`src/rtl/display_pkg.sv`:
```
// display_pkg: shared definitions for the 4-digit multiplexed 7-segment
// display controller.
//   N_DIG    - number of multiplexed digits
//   AN_OFF   - anode pattern with every digit dark (anodes active-low)
//   SEG_OFF  - segment pattern with every segment dark (active-low)
//   HEX_SEG  - active-low g..a patterns for hex values 0x0..0xF
//   commit_st_t - commit state machine encoding
package display_pkg;

  localparam int N_DIG = 4;
  localparam logic [3:0] AN_OFF  = 4'b1111;
  localparam logic [6:0] SEG_OFF = 7'h7F;

  // Entry [v] is the pattern for hex value v; bit 6 = g ... bit 0 = a.
  localparam logic [15:0][6:0] HEX_SEG = {
    7'h0E, 7'h06, 7'h21, 7'h46, 7'h03, 7'h08, 7'h10, 7'h00,
    7'h78, 7'h02, 7'h12, 7'h19, 7'h30, 7'h24, 7'h79, 7'h40
  };

  typedef enum logic {ST_IDLE, ST_PEND} commit_st_t;

endpackage

```
`src/rtl/control_display_hex7seg.sv`:
```
// hex7seg: combinational hex to 7-segment decoder.
//   hex - 4-bit value 0x0..0xF
//   seg - active-low segments, bit 6 = g ... bit 0 = a
module hex7seg
  import display_pkg::*;
(
  input  logic [3:0] hex,
  output logic [6:0] seg
);

  assign seg = HEX_SEG[hex];

endmodule

```
`src/rtl/control_display.sv`:
```
// control_display: scan controller for a 4-digit multiplexed 7-segment
// display. Time-slices the segment bus across the digits, double-buffers
// digit contents (shadow written by the game, active shown, copied on a
// commit at a frame boundary), and applies per-digit blanking plus 8-level
// PWM brightness. Optional blink support is built when DISPLAY_BLINK_EN is
// defined.
//   clk, rst_n          - clock, asynchronous active-low reset
//   wr_en/wr_addr/wr_data/wr_dp - shadow digit write port
//   blank[3:0]          - live per-digit blank mask (1 = dark)
//   bright[2:0]         - brightness, duty (bright+1)/8
//   commit              - request shadow->active copy at next frame boundary
//   blink[3:0]          - per-digit blink mask (DISPLAY_BLINK_EN only)
//   busy                - commit pending
//   done                - one-cycle pulse on the copy cycle
//   an[3:0], seg[6:0], dp - active-low display pins, registered
module control_display
  import display_pkg::*;
#(
  parameter int CLK_DIV      = 50000,
  parameter int DEAD_CYC     = 16,
  parameter int BLINK_FRAMES = 125
) (
  input  logic       clk,
  input  logic       rst_n,
  input  logic       wr_en,
  input  logic [1:0] wr_addr,
  input  logic [3:0] wr_data,
  input  logic       wr_dp,
  input  logic [3:0] blank,
  input  logic [2:0] bright,
  input  logic       commit,
`ifdef DISPLAY_BLINK_EN
  input  logic [3:0] blink,
`endif
  output logic       busy,
  output logic       done,
  output logic [3:0] an,
  output logic [6:0] seg,
  output logic       dp
);

  localparam int CW = $clog2(CLK_DIV);

  logic [CW-1:0]            cnt_p0;
  logic [1:0]               idx_p0;
  logic [2:0]               pwm_p0;
  logic                     slot_end, fb, pre_fb;
  logic [N_DIG-1:0]         blink_off;
  logic [N_DIG-1:0][4:0]    shadow, active;
  commit_st_t               state_p0;
  logic                     done_p1;
  logic [4:0]               cur_p0;
  logic [6:0]               seg_dec_p0;
  logic                     lit_p0;
  logic [3:0]               an_p1;
  logic [6:0]               seg_p1;
  logic                     dp_p1;

  assign slot_end = (cnt_p0 == CW'(CLK_DIV - 1));
  assign fb       = slot_end && (idx_p0 == 2'd3);
  // Cycle just before a frame boundary; lets done be registered yet high
  // exactly on the copy cycle.
  assign pre_fb   = (cnt_p0 == CW'(CLK_DIV - 2)) && (idx_p0 == 2'd3);

  // Slot timing: cnt within a digit slot, idx selects the digit, pwm is free-running.
  always_ff @(posedge clk or negedge rst_n) begin
    if (!rst_n) begin
      cnt_p0 <= '0;
      idx_p0 <= '0;
      pwm_p0 <= '0;
    end else begin
      pwm_p0 <= pwm_p0 + 3'd1;
      if (slot_end) begin
        cnt_p0 <= '0;
        idx_p0 <= idx_p0 + 2'd1;
      end else begin
        cnt_p0 <= cnt_p0 + CW'(1);
      end
    end
  end

`ifdef DISPLAY_BLINK_EN
  localparam int FW = (BLINK_FRAMES > 1) ? $clog2(BLINK_FRAMES) : 1;
  logic [FW-1:0] fcnt;
  logic          phase;

  always_ff @(posedge clk or negedge rst_n) begin
    if (!rst_n) begin
      fcnt  <= '0;
      phase <= 1'b0;
    end else if (fb) begin
      if (fcnt == FW'(BLINK_FRAMES - 1)) begin
        fcnt  <= '0;
        phase <= ~phase;
      end else begin
        fcnt <= fcnt + FW'(1);
      end
    end
  end

  assign blink_off = phase ? blink : '0;
`else
  logic [31:0] unused_blink_frames;
  assign unused_blink_frames = BLINK_FRAMES;
  assign blink_off = '0;
`endif

  // Shadow buffer: game-side writes only.
  always_ff @(posedge clk or negedge rst_n) begin
    if (!rst_n) begin
      shadow <= '0;
    end else if (wr_en) begin
      shadow[wr_addr] <= {wr_dp, wr_data};
    end
  end

  // Commit FSM; the copy reads shadow before any same-cycle write lands.
  always_ff @(posedge clk or negedge rst_n) begin
    if (!rst_n) begin
      state_p0 <= ST_IDLE;
      done_p1  <= 1'b0;
      active   <= '0;
    end else begin
      done_p1 <= pre_fb && ((state_p0 == ST_PEND) || commit);
      case (state_p0)
        ST_IDLE: if (commit) state_p0 <= ST_PEND;
        ST_PEND: if (fb) begin
          active   <= shadow;
          state_p0 <= ST_IDLE;
        end
        default: state_p0 <= ST_IDLE;
      endcase
    end
  end

  assign busy = (state_p0 == ST_PEND);
  assign done = done_p1;

  // Stage p0: digit select, decode and lit decision.
  assign cur_p0 = active[idx_p0];

  hex7seg u_hex7seg (
    .hex (cur_p0[3:0]),
    .seg (seg_dec_p0)
  );

  assign lit_p0 = (cnt_p0 >= CW'(DEAD_CYC)) && (pwm_p0 <= bright) &&
                  !blank[idx_p0] && !blink_off[idx_p0];

  // Stage p1: registered pin drivers.
  always_ff @(posedge clk or negedge rst_n) begin
    if (!rst_n) begin
      an_p1  <= AN_OFF;
      seg_p1 <= SEG_OFF;
      dp_p1  <= 1'b1;
    end else begin
      an_p1  <= lit_p0 ? ~(4'b0001 << idx_p0) : AN_OFF;
      seg_p1 <= lit_p0 ? seg_dec_p0 : SEG_OFF;
      dp_p1  <= lit_p0 ? ~cur_p0[4] : 1'b1;
    end
  end

  assign an  = an_p1;
  assign seg = seg_p1;
  assign dp  = dp_p1;

endmodule

```
`config.mk`:
```
export PLATFORM = asap7
export DESIGN_NAME = control_display
export DESIGN_NICKNAME = d
export VERILOG_FILES = /design/src/rtl/display_pkg.sv /design/src/rtl/control_display_hex7seg.sv /design/src/rtl/control_display.sv
export SDC_FILE = /design/constraint.sdc
export NUM_CORES = 1
export LEC_CHECK = 0
export ABC_AREA = 1
export CORE_MARGIN = 2
export CORE_UTILIZATION = 57
export CORNER = BC
export DETAILED_ROUTE_END_ITERATION = 12
export DONT_BUFFER_PORTS = 1
export GPL_TIMING_DRIVEN = 0
export HOLD_SLACK_MARGIN = 12.0
export PLACE_DENSITY_LB_ADDON = 0.12
export SYNTH_ARGS = -nofsm -noshare
export SYNTH_HDL_FRONTEND = slang
export SYNTH_SLANG_ARGS = --single-unit
```
`constraint.sdc`:
```
# times in ps, capacitances in fF
create_clock -name clk -period 185 [get_ports clk]
set_clock_uncertainty 10 [all_clocks]
set_input_delay 9.25 -clock clk [delete_from_list [all_inputs] [get_ports clk]]
set_output_delay 9.25 -clock clk [all_outputs]
set_load 3 [all_outputs]
```
==> run_summary.xml, run 1 <==
<?xml version="1.0" encoding="UTF-8"?>
<metrics>
  <group name="run_status">
    <metric name="status" unit="">complete, but fails checks</metric>
    <metric name="failed_checks" unit="">setup timing</metric>
  </group>
  <group name="clock_tree">
    <metric name="clkTransAtPathRegs" unit="ps">31</metric>
    <metric name="clockRootBuffer" unit="">BUFx2_ASAP7_75t_R</metric>
    <metric name="depth_of_the_cts_h_tree" unit="">3</metric>
    <metric name="cts_buffers" unit="">9</metric>
    <metric name="cts-root-to-sink-buffers" unit="">2</metric>
    <metric name="clk_latency" unit="ps">49</metric>
    <metric name="cts_num_sinks" unit="">75</metric>
    <metric name="tritoncts_clock_tree" unit="">done</metric>
  </group>
  <group name="finish">
    <metric name="fillers" unit="">423</metric>
    <metric name="sequential_cell_area_in_the_final_layout" unit="sq um">28.4</metric>
    <metric name="post_route_cells_drive_above_1_share" unit="%">38.8</metric>
    <metric name="final_nets" unit="">650</metric>
    <metric name="layout_common_cells" unit="">BUFx2_ASAP7_75t_R (98), DFFASRHQNx1_ASAP7_75t_R (75), TIEHIx1_ASAP7_75t_R (75)</metric>
    <metric name="final_area" unit="sq um">81.0</metric>
    <metric name="multiInputGateArea" unit="sq um">28.0</metric>
    <metric name="final_core_utilization" unit="%">83.0</metric>
    <metric name="inserted_diodes" unit="">0</metric>
    <metric name="synthToLayoutAreaGrowth" unit="%">38.5</metric>
    <metric name="mostFrequentLayoutCell" unit="">BUFx2_ASAP7_75t_R</metric>
  </group>
  <group name="route">
    <metric name="m3_length" unit="um">627</metric>
    <metric name="drtPass1Iterations" unit="">4</metric>
    <metric name="route.final.wire_length" unit="mm">1.15</metric>
    <metric name="detailed_route_vias_per_instance" unit="">5.83</metric>
    <metric name="route.detailed.wl_per_inst" unit="um">1.62</metric>
    <metric name="top_layer_used" unit="">M5</metric>
    <metric name="route.vias.total" unit="">4136</metric>
    <metric name="m2Wirelength" unit="um">419</metric>
    <metric name="m4_length" unit="um">83</metric>
    <metric name="post-route-drc-count" unit="">0</metric>
    <metric name="drt_iter0_markers" unit="">83</metric>
    <metric name="route.antenna.remaining_nets" unit="">0</metric>
  </group>
  <group name="power_and_ir_drop">
    <metric name="switching_share" unit="%">34.5</metric>
    <metric name="p_leak" unit="nW">50.0</metric>
    <metric name="cell_internal_pwr" unit="W">0.000661</metric>
    <metric name="p_per_area" unit="mW/mm^2">12400</metric>
    <metric name="ir_drop" unit="V">0.00608</metric>
    <metric name="share_seq_of_total_power" unit="%">47.9</metric>
    <metric name="p_sw" unit="W">0.000347</metric>
    <metric name="share_clk_of_total_power" unit="%">36.5</metric>
    <metric name="total_power" unit="W">0.00101</metric>
    <metric name="p_comb_share" unit="%">15.6</metric>
  </group>
  <group name="logic_synthesis">
    <metric name="ys_ff_latch" unit="">75</metric>
    <metric name="synth_cells" unit="">398</metric>
    <metric name="postSynthAreaPerCell" unit="sq um">0.147</metric>
    <metric name="netlist_area" unit="sq um">58.5</metric>
    <metric name="synthDistinctLibCells" unit="">32</metric>
    <metric name="yosysSeqAreaShare" unit="%">48.6</metric>
    <metric name="synth.yosys.warnings" unit="">1</metric>
  </group>
  <group name="placed_design">
    <metric name="place.detailed.hpwl" unit="um">681</metric>
    <metric name="place_congestion" unit="">0.558</metric>
    <metric name="preCtsSetupSlack" unit="ps">-21.9</metric>
    <metric name="placed_cell_area" unit="sq um">64.4</metric>
    <metric name="port_buffers" unit="">0</metric>
  </group>
  <group name="floorplanning">
    <metric name="chipHeight" unit="um">14.1</metric>
    <metric name="start_util" unit="%">59.9</metric>
    <metric name="core.rowCount" unit="">36</metric>
    <metric name="i_o_pin_count" unit="">32</metric>
    <metric name="chipWidth" unit="um">14.1</metric>
    <metric name="core" unit="sq um">97.6</metric>
    <metric name="design.die.area" unit="sq um">200</metric>
  </group>
  <group name="sta">
    <metric name="timing.final.crit_share" unit="%">110</metric>
    <metric name="timing_hold_violations_final" unit="">0</metric>
    <metric name="worst_pin_slew" unit="ps">116</metric>
    <metric name="maximum_achievable_frequency" unit="MHz">4940</metric>
    <metric name="timing.final.setup_violations" unit="">43</metric>
    <metric name="max_slew_margin" unit="%">63.7</metric>
    <metric name="period_minus_slack" unit="ps">203</metric>
    <metric name="slew_viol_final" unit="">0</metric>
    <metric name="setup_repair_after_global_routing_missed_its_margin" unit="">yes</metric>
    <metric name="post-route-worst-setup-slack" unit="ps">-17.6</metric>
  </group>
  <group name="critical_path">
    <metric name="cp_cell_sequence" unit="">BUFx6f -&gt; BUFx4f -&gt; NAND2x2 -&gt; AOI21x1 -&gt; NOR2x2 -&gt; INVx6 -&gt; OAI21x1 -&gt; NAND2x1 -&gt; AO21x2</metric>
    <metric name="critical_path.max_fanout" unit="">7</metric>
    <metric name="capturing_element_type_of_the_critical_path" unit="">flip-flop</metric>
    <metric name="timing.critical_path.arrival" unit="ps">228</metric>
    <metric name="startpoint_type" unit="">flip-flop</metric>
    <metric name="timing_worst_setup_path_type" unit="">reg2reg</metric>
    <metric name="crit_path_max_incr_delay" unit="ps">46</metric>
    <metric name="max_stage_delay_cell_worst_path" unit="">DFFASRHQNx1_ASAP7_75t_R</metric>
    <metric name="required" unit="ps">210</metric>
  </group>
  <group name="grt">
    <metric name="grtUsageTotal" unit="%">7.21</metric>
    <metric name="number_of_global_route_vias_before_repair" unit="">3979</metric>
    <metric name="grt_overflow_total" unit="">0</metric>
    <metric name="grt_start_max_net_pins" unit="">76</metric>
    <metric name="grt_first_pass_wirelength" unit="mm">1.90</metric>
  </group>
  <group name="flow_run">
    <metric name="max-cap-violations" unit="">0</metric>
  </group>
  <group name="min_path">
    <metric name="min_path_type" unit="">in2async</metric>
  </group>
</metrics>
## cell type report
class,instances,area share [%]
multi-input cells,256,34.5
tie cells,75,4.05
inverters,54,3.42
clock inverters,6,0.954
plain buffers,10,1.73
clock buffers,10,1.10
well taps,72,2.59
repair buffers,151,16.5
flip-flops and latches,75,35.1
## logic make-up (layout without fill, tap and decap cells)
group           count (synthesis)  count (layout)  synth area share, %
compound gates                 91              91                 16.5
xor+xnor                       11              11                 3.02
buf+inv                        66             231                 6.78
flops                          75              75                 48.6
other cells                     1              75               0.0748
simple gates                  154             154                 25.0
## critical path: cells and delay by family, from the launching register on
kind / cells / cell delay [ps]
flip-flops: 1 / 46
AO/OA/AOI/OAI: 3 / 41
AND/OR/NAND/NOR: 3 / 36
buffers and inverters: 3 / 52
## flip-flops by register name, summed over array words and instances, names as in the netlist
name,flops
active,20
seg,7
busy,1
idx_p0,2
pwm_p0,3
cnt_p0,16
dp,1
an,4
done,1
shadow,20
## power by group through the flow
| stage | Clock, W | Sequential, W | Combinational (W) |
|---|---|---|---|
| floorplan | 0 | 0.000492 | 0.0000789 |
| global placement | 0 | 0.000496 | 0.0000818 |
| detailed placement | 0 | 0.000496 | 0.0000829 |
| CTS | 0.000371 | 0.000483 | 0.000153 |
| global route | 0.000388 | 0.000486 | 0.000165 |
| finish | 0.000368 | 0.000483 | 0.000157 |
## cells in the mapped netlist (all sizes together)
cell       instances  area, sq um
AO21              35         3.08
DFFASRHQN         75         28.4
OR4                1        0.102
BUF               12         1.34
AO22               2        0.262
AND4               2        0.204
AND3              12         1.06
OR2                2        0.175
NAND3              4        0.773
TIEHI              1       0.0437
AND5               1        0.117
NOR2              64         5.89
XOR2               8         1.28
OAI22              1        0.146
AND2               6        0.525
NAND2             62         5.77
XNOR2              3        0.481
AOI21             17         1.98
INV               54         2.62
OAI21             36         4.20
## layer usage
| metal | up-vias | GRT usage [%] |
|---|---|---|
| M1 | 1641 | - |
| M2 | 2305 | 15.7 |
| M3 | 175 | 15.8 |
| M4 | 15 | 2.04 |
| M5 | 0 | 1.29 |
| M6 | 0 | 0 |
| M7 | - | 0 |
## timing repair
item,CTS,global route
pin swaps,34,24
endpoints found under the hold margin,109,2
hold buffers,86,1
setup buffers,50,10
setup endpoints to repair,45,46
cloned,5,0
## worst paths after layout
kind                            startpoint  slack, ps          to  depth (start not counted)
worst max-delay path             idx_p0[0]        -18      seg[2]                          9
worst min register to register   shadow[1]         28   active[1]                          1
worst min-delay path                 rst_n         16  cnt_p0[13]                          6
min in group clk                wr_addr[1]         17   shadow[4]                          6
max in group asynchronous            rst_n        105   shadow[9]                          6
worst max register to register   idx_p0[0]        -18      seg[2]                          9
## through the flow
step,TNS [ps],hold slack [ps],cells
final,-468,16.5,709
after floorplan,-140,-26.5,472
after detailed placement,-599,-10.6,544
after global routing,-691,16.1,709
after CTS,-325,12.4,701
after global placement,-525,-9.78,544
Power figures use the tool's default switching activity.
==> run 2: changes to the inputs <==
--- a/config.mk
+++ b/config.mk
@@ -16,4 +16,6 @@
 export PLACE_DENSITY_LB_ADDON = 0.12
 export SYNTH_ARGS = -nofsm -noshare
 export SYNTH_HDL_FRONTEND = slang
+export SYNTH_HIERARCHICAL = 1
+export SYNTH_MINIMUM_KEEP_SIZE = 0
 export SYNTH_SLANG_ARGS = --single-unit
==> run 2 against run 1 <==
Against the previous run:
- the run still ends with setup timing unresolved
- die area up 9.1%
- fmax down 14%
- non-clock buffer count down 15
- critical path type unchanged
- critical endpoint is now seg[0]
- highest routed layer unchanged
==> run_summary.xml, run 2 <==
<?xml version="1.0" encoding="UTF-8"?>
<metrics>
  <group name="clock_tree">
    <metric name="cts_buffers" unit="">9</metric>
    <metric name="clkTransAtPathRegs" unit="ps">16</metric>
    <metric name="depth_of_the_cts_h_tree" unit="">3</metric>
    <metric name="clockRootBuffer" unit="">BUFx4_ASAP7_75t_R</metric>
    <metric name="clk_latency" unit="ps">47</metric>
    <metric name="cts-root-to-sink-buffers" unit="">2</metric>
    <metric name="cts_num_sinks" unit="">75</metric>
    <metric name="tritoncts_clock_tree" unit="">done</metric>
  </group>
  <group name="grt">
    <metric name="number_of_global_route_vias_before_repair" unit="">4129</metric>
    <metric name="grtUsageTotal" unit="%">6.84</metric>
    <metric name="grt_start_max_net_pins" unit="">76</metric>
    <metric name="grt_first_pass_wirelength" unit="mm">1.94</metric>
    <metric name="grt_overflow_total" unit="">0</metric>
  </group>
  <group name="finish">
    <metric name="layout_common_cells" unit="">BUFx2_ASAP7_75t_R (82), INVx1_ASAP7_75t_R (78), DFFASRHQNx1_ASAP7_75t_R (75), TIEHIx1_ASAP7_75t_R (75), NOR2x1_ASAP7_75t_R (50)</metric>
    <metric name="post_route_cells_drive_above_1_share" unit="%">34.9</metric>
    <metric name="mostFrequentLayoutCell" unit="">BUFx2_ASAP7_75t_R</metric>
    <metric name="instances_no_fill" unit="">749</metric>
    <metric name="final_area" unit="sq um">85.1</metric>
    <metric name="largestRegisters" unit="">active x20, shadow x20, cnt_p0 x16</metric>
    <metric name="final_nets" unit="">685</metric>
    <metric name="synthToLayoutAreaGrowth" unit="%">29.1</metric>
    <metric name="inserted_diodes" unit="">0</metric>
  </group>
  <group name="sta">
    <metric name="timing_hold_violations_final" unit="">0</metric>
    <metric name="worst_pin_slew" unit="ps">128</metric>
    <metric name="post-route-worst-setup-slack" unit="ps">-51.7</metric>
    <metric name="slew_viol_final" unit="">0</metric>
    <metric name="setup_repair_after_global_routing_missed_its_margin" unit="">yes</metric>
    <metric name="timing.final.crit_share" unit="%">128</metric>
    <metric name="maximum_achievable_frequency" unit="MHz">4230</metric>
    <metric name="timing.final.setup_violations" unit="">33</metric>
    <metric name="post_route_hold_slack" unit="ps">15.6</metric>
    <metric name="max_slew_margin" unit="%">60.0</metric>
    <metric name="period_minus_slack" unit="ps">237</metric>
  </group>
  <group name="power_and_ir_drop">
    <metric name="p_per_area" unit="mW/mm^2">13300</metric>
    <metric name="total_power" unit="W">0.00113</metric>
    <metric name="p_leak" unit="nW">50.3</metric>
    <metric name="ir_drop" unit="V">0.00838</metric>
  </group>
  <group name="logic_synthesis">
    <metric name="yosysSeqAreaShare" unit="%">43.1</metric>
    <metric name="synthDistinctLibCells" unit="">33</metric>
    <metric name="netlist_area" unit="sq um">65.9</metric>
    <metric name="synth_cells" unit="">455</metric>
    <metric name="synth-async-reset-ratio" unit="%">100</metric>
    <metric name="postSynthAreaPerCell" unit="sq um">0.145</metric>
    <metric name="synth_top_flop_cell" unit="">DFFASRHQNx1_ASAP7_75t_R</metric>
    <metric name="synth_top_cells_by_count" unit="">INVx1_ASAP7_75t_R (86), DFFASRHQNx1_ASAP7_75t_R (75), NAND2x1_ASAP7_75t_R (55)</metric>
    <metric name="ys_ff_latch" unit="">75</metric>
    <metric name="post-synth-top-count-cell" unit="">INVx1_ASAP7_75t_R</metric>
    <metric name="synth.yosys.warnings" unit="">33</metric>
    <metric name="synth_top_area_share" unit="%">43.1</metric>
    <metric name="main_area_contributors_after_synthesis" unit="">DFFASRHQNx1_ASAP7_75t_R (43%), NAND2x1_ASAP7_75t_R (7.3%), NOR2x1_ASAP7_75t_R (6.6%), INVx1_ASAP7_75t_R (5.7%), NAND3x1_ASAP7_75t_R (5.4%)</metric>
    <metric name="yosysTopAreaCell" unit="">DFFASRHQNx1_ASAP7_75t_R</metric>
  </group>
  <group name="route">
    <metric name="detailed_route_vias_per_instance" unit="">5.85</metric>
    <metric name="drtPass1Iterations" unit="">4</metric>
    <metric name="drt_iter0_markers" unit="">74</metric>
    <metric name="route.detailed.wl_per_inst" unit="um">1.57</metric>
    <metric name="post-route-drc-count" unit="">0</metric>
    <metric name="route.antenna.remaining_nets" unit="">0</metric>
    <metric name="route.final.wire_length" unit="mm">1.18</metric>
    <metric name="route.vias.total" unit="">4378</metric>
  </group>
  <group name="critical_path">
    <metric name="required" unit="ps">207</metric>
    <metric name="timing_worst_setup_path_type" unit="">reg2reg</metric>
    <metric name="critical_path.max_fanout" unit="">5</metric>
    <metric name="timing.critical_path.arrival" unit="ps">259</metric>
    <metric name="startpoint_type" unit="">flip-flop</metric>
    <metric name="capturing_element_type_of_the_critical_path" unit="">flip-flop</metric>
  </group>
  <group name="floorplanning">
    <metric name="chipWidth" unit="um">14.8</metric>
    <metric name="chipHeight" unit="um">14.8</metric>
    <metric name="core" unit="sq um">113</metric>
    <metric name="i_o_pin_count" unit="">32</metric>
    <metric name="design.die.area" unit="sq um">218</metric>
    <metric name="core.rowCount" unit="">39</metric>
    <metric name="start_util" unit="%">58.6</metric>
  </group>
  <group name="run_status">
    <metric name="status" unit="">complete, but fails checks</metric>
    <metric name="failed_checks" unit="">setup timing</metric>
  </group>
  <group name="placed_design">
    <metric name="place.detailed.hpwl" unit="um">726</metric>
    <metric name="port_buffers" unit="">0</metric>
    <metric name="placed_cell_area" unit="sq um">71.6</metric>
    <metric name="placedCellCount" unit="">607</metric>
    <metric name="place_congestion" unit="">0.523</metric>
  </group>
  <group name="flow_run">
    <metric name="max-cap-violations" unit="">0</metric>
  </group>
  <group name="min_path">
    <metric name="min_path_type" unit="">in2reg</metric>
  </group>
</metrics>
-- run 2: critical path: stages, from the launching register on --
cell and delay [ps]:
DFFASRHQNx1_ASAP7_75t_R 48, BUFx3_ASAP7_75t_R 22, NAND2x2_ASAP7_75t_R 11, INVx3_ASAP7_75t_R 8, AO22x2_ASAP7_75t_R 19, AO21x2_ASAP7_75t_R 27, BUFx6f_ASAP7_75t_R 17, AOI21x1_ASAP7_75t_R 11
BUFx3_ASAP7_75t_R 16, NAND2x2_ASAP7_75t_R 6, OAI21x1_ASAP7_75t_R 6, INVx2_ASAP7_75t_R 8, NAND3x2_ASAP7_75t_R 10
-- run 2: stage by stage --
stage | setup TNS, ps | utilization (%) | worst slack [ps]
2_1_floorplan | -351 | - | -54.9
6_report | -656 | 75.6 | -51.7
4_1_cts | -605 | 74.2 | -49.0
3_5_place_dp | -699 | 63.6 | -70.2
5_1_grt | -822 | 75.6 | -58.1
3_3_place_gp | -679 | 63.6 | -67.5
-- run 2: kinds of logic after synthesis --
kind of cell	Yosys count	share of synthesized area, %
buffers and inverters	113	10.2
xor gates and xnor gates	11	2.68
and+or+nand+nor	177	31.2
DFF	75	43.1
other	1	0.0663
AOI/OAI and AO/OA	78	12.7
-- run 2: layer usage --
layer / share of wire (%) / wire length, um / up-vias / GRT usage [%]
M4: 6.8 / 80 / 28 / 1.52
M7: 0 / 0 / - / 0
M2: 36 / 428 / 2429 / 14.4
M1: - / - / 1731 / -
M6: 0 / 0 / 0 / 0
M3: 54 / 634 / 190 / 15.0
M5: 2.6 / 31 / 0 / 2.16
-- run 2: worst paths after layout --
path | slack, ps | start | endpoint | cells past startpoint
setup / recovery | -52 | idx_p0[0] | seg[0] | 12
max in group asynchronous | 99 | rst_n | seg[4] | 6
hold / removal | 16 | wr_addr[1] | shadow[11] | 5
setup reg to reg | -52 | idx_p0[0] | seg[0] | 12
hold reg to reg | 29 | pwm_p0[0] | pwm_p0[0] | 0
min in group asynchronous | 18 | rst_n | cnt_p0[11] | 6
-- run 2: where the power goes --
group	switching, W	internal, W	leakage [nW]
Clock	0.000204	0.000268	1.64
Combinational	0.0000969	0.0000866	40.5
Sequential	0.0000224	0.000455	8.24
-- run 2: layout make-up --
type                    instances  area [sq um]
well taps                      78          2.27
multi-input cells             266          31.2
tie cells                      75          3.28
fillers                       525          27.5
repair buffers                127          10.9
clock buffers                  15          1.98
plain buffers                  19          2.48
flip-flops and latches         75          28.4
inverters                      94          4.52
-- run 2: timing repair --
item | CTS | global route
gates cloned | 5 | 0
setup buffers | 29 | 15
pin swaps | 19 | 12
endpoints found under the setup margin | 42 | 39
hold buffers | 79 | 0
hold endpoints to repair | 109 | 0
==> run 3: changes to the inputs <==
--- a/config.mk
+++ b/config.mk
@@ -6,8 +6,10 @@
 export NUM_CORES = 1
 export LEC_CHECK = 0
 export ABC_AREA = 1
+export CELL_PAD_IN_SITES_DETAIL_PLACEMENT = 0
+export CELL_PAD_IN_SITES_GLOBAL_PLACEMENT = 1
 export CORE_MARGIN = 2
-export CORE_UTILIZATION = 57
+export CORE_UTILIZATION = 47
 export CORNER = BC
 export DETAILED_ROUTE_END_ITERATION = 12
 export DONT_BUFFER_PORTS = 1
==> run 3 against run 2 <==
Against the previous run:
- the flow still finishes with violations (setup timing)
- cell count grew 2.9%
- sequential share of layout area shrank 0.94 points
- combinational power grew 4%
- register-to-register slack about the same
- wire length is 3.1% higher
- die area up 15%
- critical path type unchanged
==> run_summary.xml, run 3 (same netlist as run 2, synthesis figures left out) <==
<?xml version="1.0" encoding="UTF-8"?>
<metrics>
  <group name="placed_design">
    <metric name="placedCellCount" unit="">615</metric>
    <metric name="place.detailed.hpwl" unit="um">755</metric>
    <metric name="place_congestion" unit="">0.552</metric>
    <metric name="placed_cell_area" unit="sq um">71.8</metric>
    <metric name="port_buffers" unit="">0</metric>
    <metric name="preCtsSetupSlack" unit="ps">-71.8</metric>
  </group>
  <group name="finish">
    <metric name="instances_no_fill" unit="">771</metric>
    <metric name="final_area" unit="sq um">87.6</metric>
    <metric name="final_core_utilization" unit="%">64.1</metric>
    <metric name="final_nets" unit="">698</metric>
    <metric name="layout_common_cells" unit="">BUFx2_ASAP7_75t_R (85), INVx1_ASAP7_75t_R (77), DFFASRHQNx1_ASAP7_75t_R (75), TIEHIx1_ASAP7_75t_R (75), NAND2x1_ASAP7_75t_R (51)</metric>
    <metric name="post_route_cells_drive_above_1_share" unit="%">38.0</metric>
    <metric name="mostFrequentLayoutCell" unit="">BUFx2_ASAP7_75t_R</metric>
    <metric name="largestRegisters" unit="">active x20, shadow x20, cnt_p0 x16</metric>
    <metric name="synthToLayoutAreaGrowth" unit="%">32.8</metric>
    <metric name="inserted_diodes" unit="">0</metric>
  </group>
  <group name="sta">
    <metric name="timing_hold_violations_final" unit="">0</metric>
    <metric name="maximum_achievable_frequency" unit="MHz">4230</metric>
    <metric name="timing.final.setup_violations" unit="">33</metric>
    <metric name="max_slew_margin" unit="%">58.9</metric>
    <metric name="slew_viol_final" unit="">0</metric>
    <metric name="post-route-worst-setup-slack" unit="ps">-51.6</metric>
    <metric name="worst_pin_slew" unit="ps">132</metric>
    <metric name="timing.final.crit_share" unit="%">128</metric>
    <metric name="setup_repair_after_global_routing_missed_its_margin" unit="">yes</metric>
    <metric name="post_route_hold_slack" unit="ps">14.3</metric>
    <metric name="period_minus_slack" unit="ps">237</metric>
  </group>
  <group name="grt">
    <metric name="grt_overflow_total" unit="">0</metric>
    <metric name="grt_first_pass_wirelength" unit="mm">1.99</metric>
    <metric name="number_of_global_route_vias_before_repair" unit="">4191</metric>
    <metric name="grt_start_max_net_pins" unit="">76</metric>
    <metric name="grtUsageTotal" unit="%">6.10</metric>
  </group>
  <group name="power_and_ir_drop">
    <metric name="switching_share" unit="%">32.8</metric>
    <metric name="cell_internal_pwr" unit="W">0.000735</metric>
    <metric name="p_comb_share" unit="%">17.5</metric>
    <metric name="p_sw" unit="W">0.000358</metric>
    <metric name="p_leak" unit="nW">52.4</metric>
    <metric name="share_clk_of_total_power" unit="%">38.9</metric>
    <metric name="p_per_area" unit="mW/mm^2">12500</metric>
    <metric name="ir_drop" unit="V">0.00637</metric>
    <metric name="share_seq_of_total_power" unit="%">43.6</metric>
  </group>
  <group name="critical_path">
    <metric name="max_stage_delay_cell_worst_path" unit="">DFFASRHQNx1_ASAP7_75t_R</metric>
    <metric name="path_common_cell" unit="">NAND2x1_ASAP7_75t_R</metric>
    <metric name="cp_cell_sequence" unit="">BUFx6f -&gt; INVx5 -&gt; NAND2x2 -&gt; INVx3 -&gt; AO22x2 -&gt; AO21x1 -&gt; BUFx6f -&gt; INVx5 -&gt; AOI21x1 -&gt; NAND2x1 -&gt; NAND2x1 -&gt; NAND2x1 -&gt; INVx2 -&gt; NAND3x2</metric>
    <metric name="startpoint_type" unit="">flip-flop</metric>
    <metric name="critical_path.max_fanout" unit="">5</metric>
    <metric name="timing.critical_path.arrival" unit="ps">261</metric>
    <metric name="crit_path_max_incr_delay" unit="ps">45</metric>
    <metric name="crit_buf_inv" unit="">6</metric>
    <metric name="capturing_element_type_of_the_critical_path" unit="">flip-flop</metric>
    <metric name="timing_worst_setup_path_type" unit="">reg2reg</metric>
    <metric name="required" unit="ps">209</metric>
    <metric name="timing.critical_path.max_delay_family" unit="">buffers and inverters</metric>
  </group>
  <group name="run_status">
    <metric name="failed_checks" unit="">setup timing</metric>
    <metric name="status" unit="">complete, but fails checks</metric>
  </group>
  <group name="route">
    <metric name="route.final.wire_length" unit="mm">1.21</metric>
    <metric name="detailed_route_vias_per_instance" unit="">5.63</metric>
    <metric name="route.vias.total" unit="">4340</metric>
    <metric name="route.detailed.wl_per_inst" unit="um">1.57</metric>
    <metric name="route.antenna.remaining_nets" unit="">0</metric>
    <metric name="drtPass1Iterations" unit="">4</metric>
    <metric name="drt_iter0_markers" unit="">70</metric>
    <metric name="post-route-drc-count" unit="">0</metric>
  </group>
  <group name="clock_tree">
    <metric name="cts_num_sinks" unit="">75</metric>
    <metric name="depth_of_the_cts_h_tree" unit="">3</metric>
    <metric name="clockRootBuffer" unit="">BUFx4_ASAP7_75t_R</metric>
    <metric name="clkTransAtPathRegs" unit="ps">18</metric>
    <metric name="tritoncts_clock_tree" unit="">done</metric>
    <metric name="cts_buffers" unit="">9</metric>
    <metric name="clk_latency" unit="ps">48</metric>
    <metric name="cts-root-to-sink-buffers" unit="">2</metric>
  </group>
  <group name="floorplanning">
    <metric name="start_util" unit="%">48.3</metric>
    <metric name="core.rowCount" unit="">43</metric>
    <metric name="design.die.area" unit="sq um">251</metric>
    <metric name="chipHeight" unit="um">15.8</metric>
    <metric name="chipWidth" unit="um">15.8</metric>
    <metric name="core" unit="sq um">137</metric>
    <metric name="i_o_pin_count" unit="">32</metric>
  </group>
  <group name="flow_run">
    <metric name="max-cap-violations" unit="">0</metric>
  </group>
  <group name="min_path">
    <metric name="min_path_type" unit="">in2reg</metric>
  </group>
</metrics>
-- run 3: worst paths after layout --
kind / start / slack, ps / cells after the start / to
worst max-delay path: idx_p0[1] / -52 / 14 / seg[3]
min in group asynchronous: rst_n / 17 / 6 / cnt_p0[3]
worst max register to register: idx_p0[1] / -52 / 14 / seg[3]
worst min register to register: pwm_p0[0] / 30 / 0 / pwm_p0[0]
max in group asynchronous: rst_n / 102 / 6 / seg[3]
worst min-delay path: wr_dp / 14 / 6 / shadow[4]
-- run 3: area by class of cell --
type                       instances  area (sq um)
fill                             754          49.1
multi-input combinational        266          32.6
sequential                        75          28.4
timing repair buffer             140          11.9
inverter                          94          4.55
tie                               75          3.28
buffer                            19          2.51
tap                               86          2.51
clock buffer                      11          1.33
clock inverter                     5         0.423
-- run 3: power groups by stage --
stage | Combinational [W] | Clock, W | Sequential (W)
2_1_floorplan | 0.000106 | 0 | 0.000486
3_3_place_gp | 0.000110 | 0 | 0.000488
3_5_place_dp | 0.000111 | 0 | 0.000489
4_1_cts | 0.000181 | 0.000431 | 0.000477
5_1_grt | 0.000202 | 0.000451 | 0.000478
6_report | 0.000191 | 0.000425 | 0.000477
-- run 3: stage by stage --
step / total power (W) / setup TNS, ps
2_1_floorplan: 0.000592 / -351
3_3_place_gp: 0.000599 / -705
3_5_place_dp: 0.000600 / -746
4_1_cts: 0.00109 / -391
5_1_grt: 0.00113 / -790
6_report: 0.00109 / -626
-- run 3: layer usage --
layer / wire, um / up-vias / GRT usage (%)
M1: - / 1750 / -
M5: 27 / 2 / 1.80
M4: 55 / 29 / 1.73
M3: 655 / 127 / 12.9
M6: 0 / 2 / 0
M7: 5 / - / 0.229
M2: 468 / 2430 / 13.0
-- run 3: worst reg2reg max path, delay by kind of cell, from the launching register on --
family | cells | stage delay [ps]
AOI/OAI and AO/OA | 3 | 49
buffers and inverters | 6 | 68
DFF | 1 | 45
and+or+nand+nor | 5 | 51
-- run 3: timing repair --
| action | in CTS | in global routing |
|---|---|---|
| hold buffers | 83 | 0 |
| pin swaps | 13 | 32 |
| setup endpoints to repair | 42 | 39 |
| gates cloned | 4 | 3 |
| endpoints found under the hold margin | 109 | 0 |
| setup buffers | 36 | 15 |
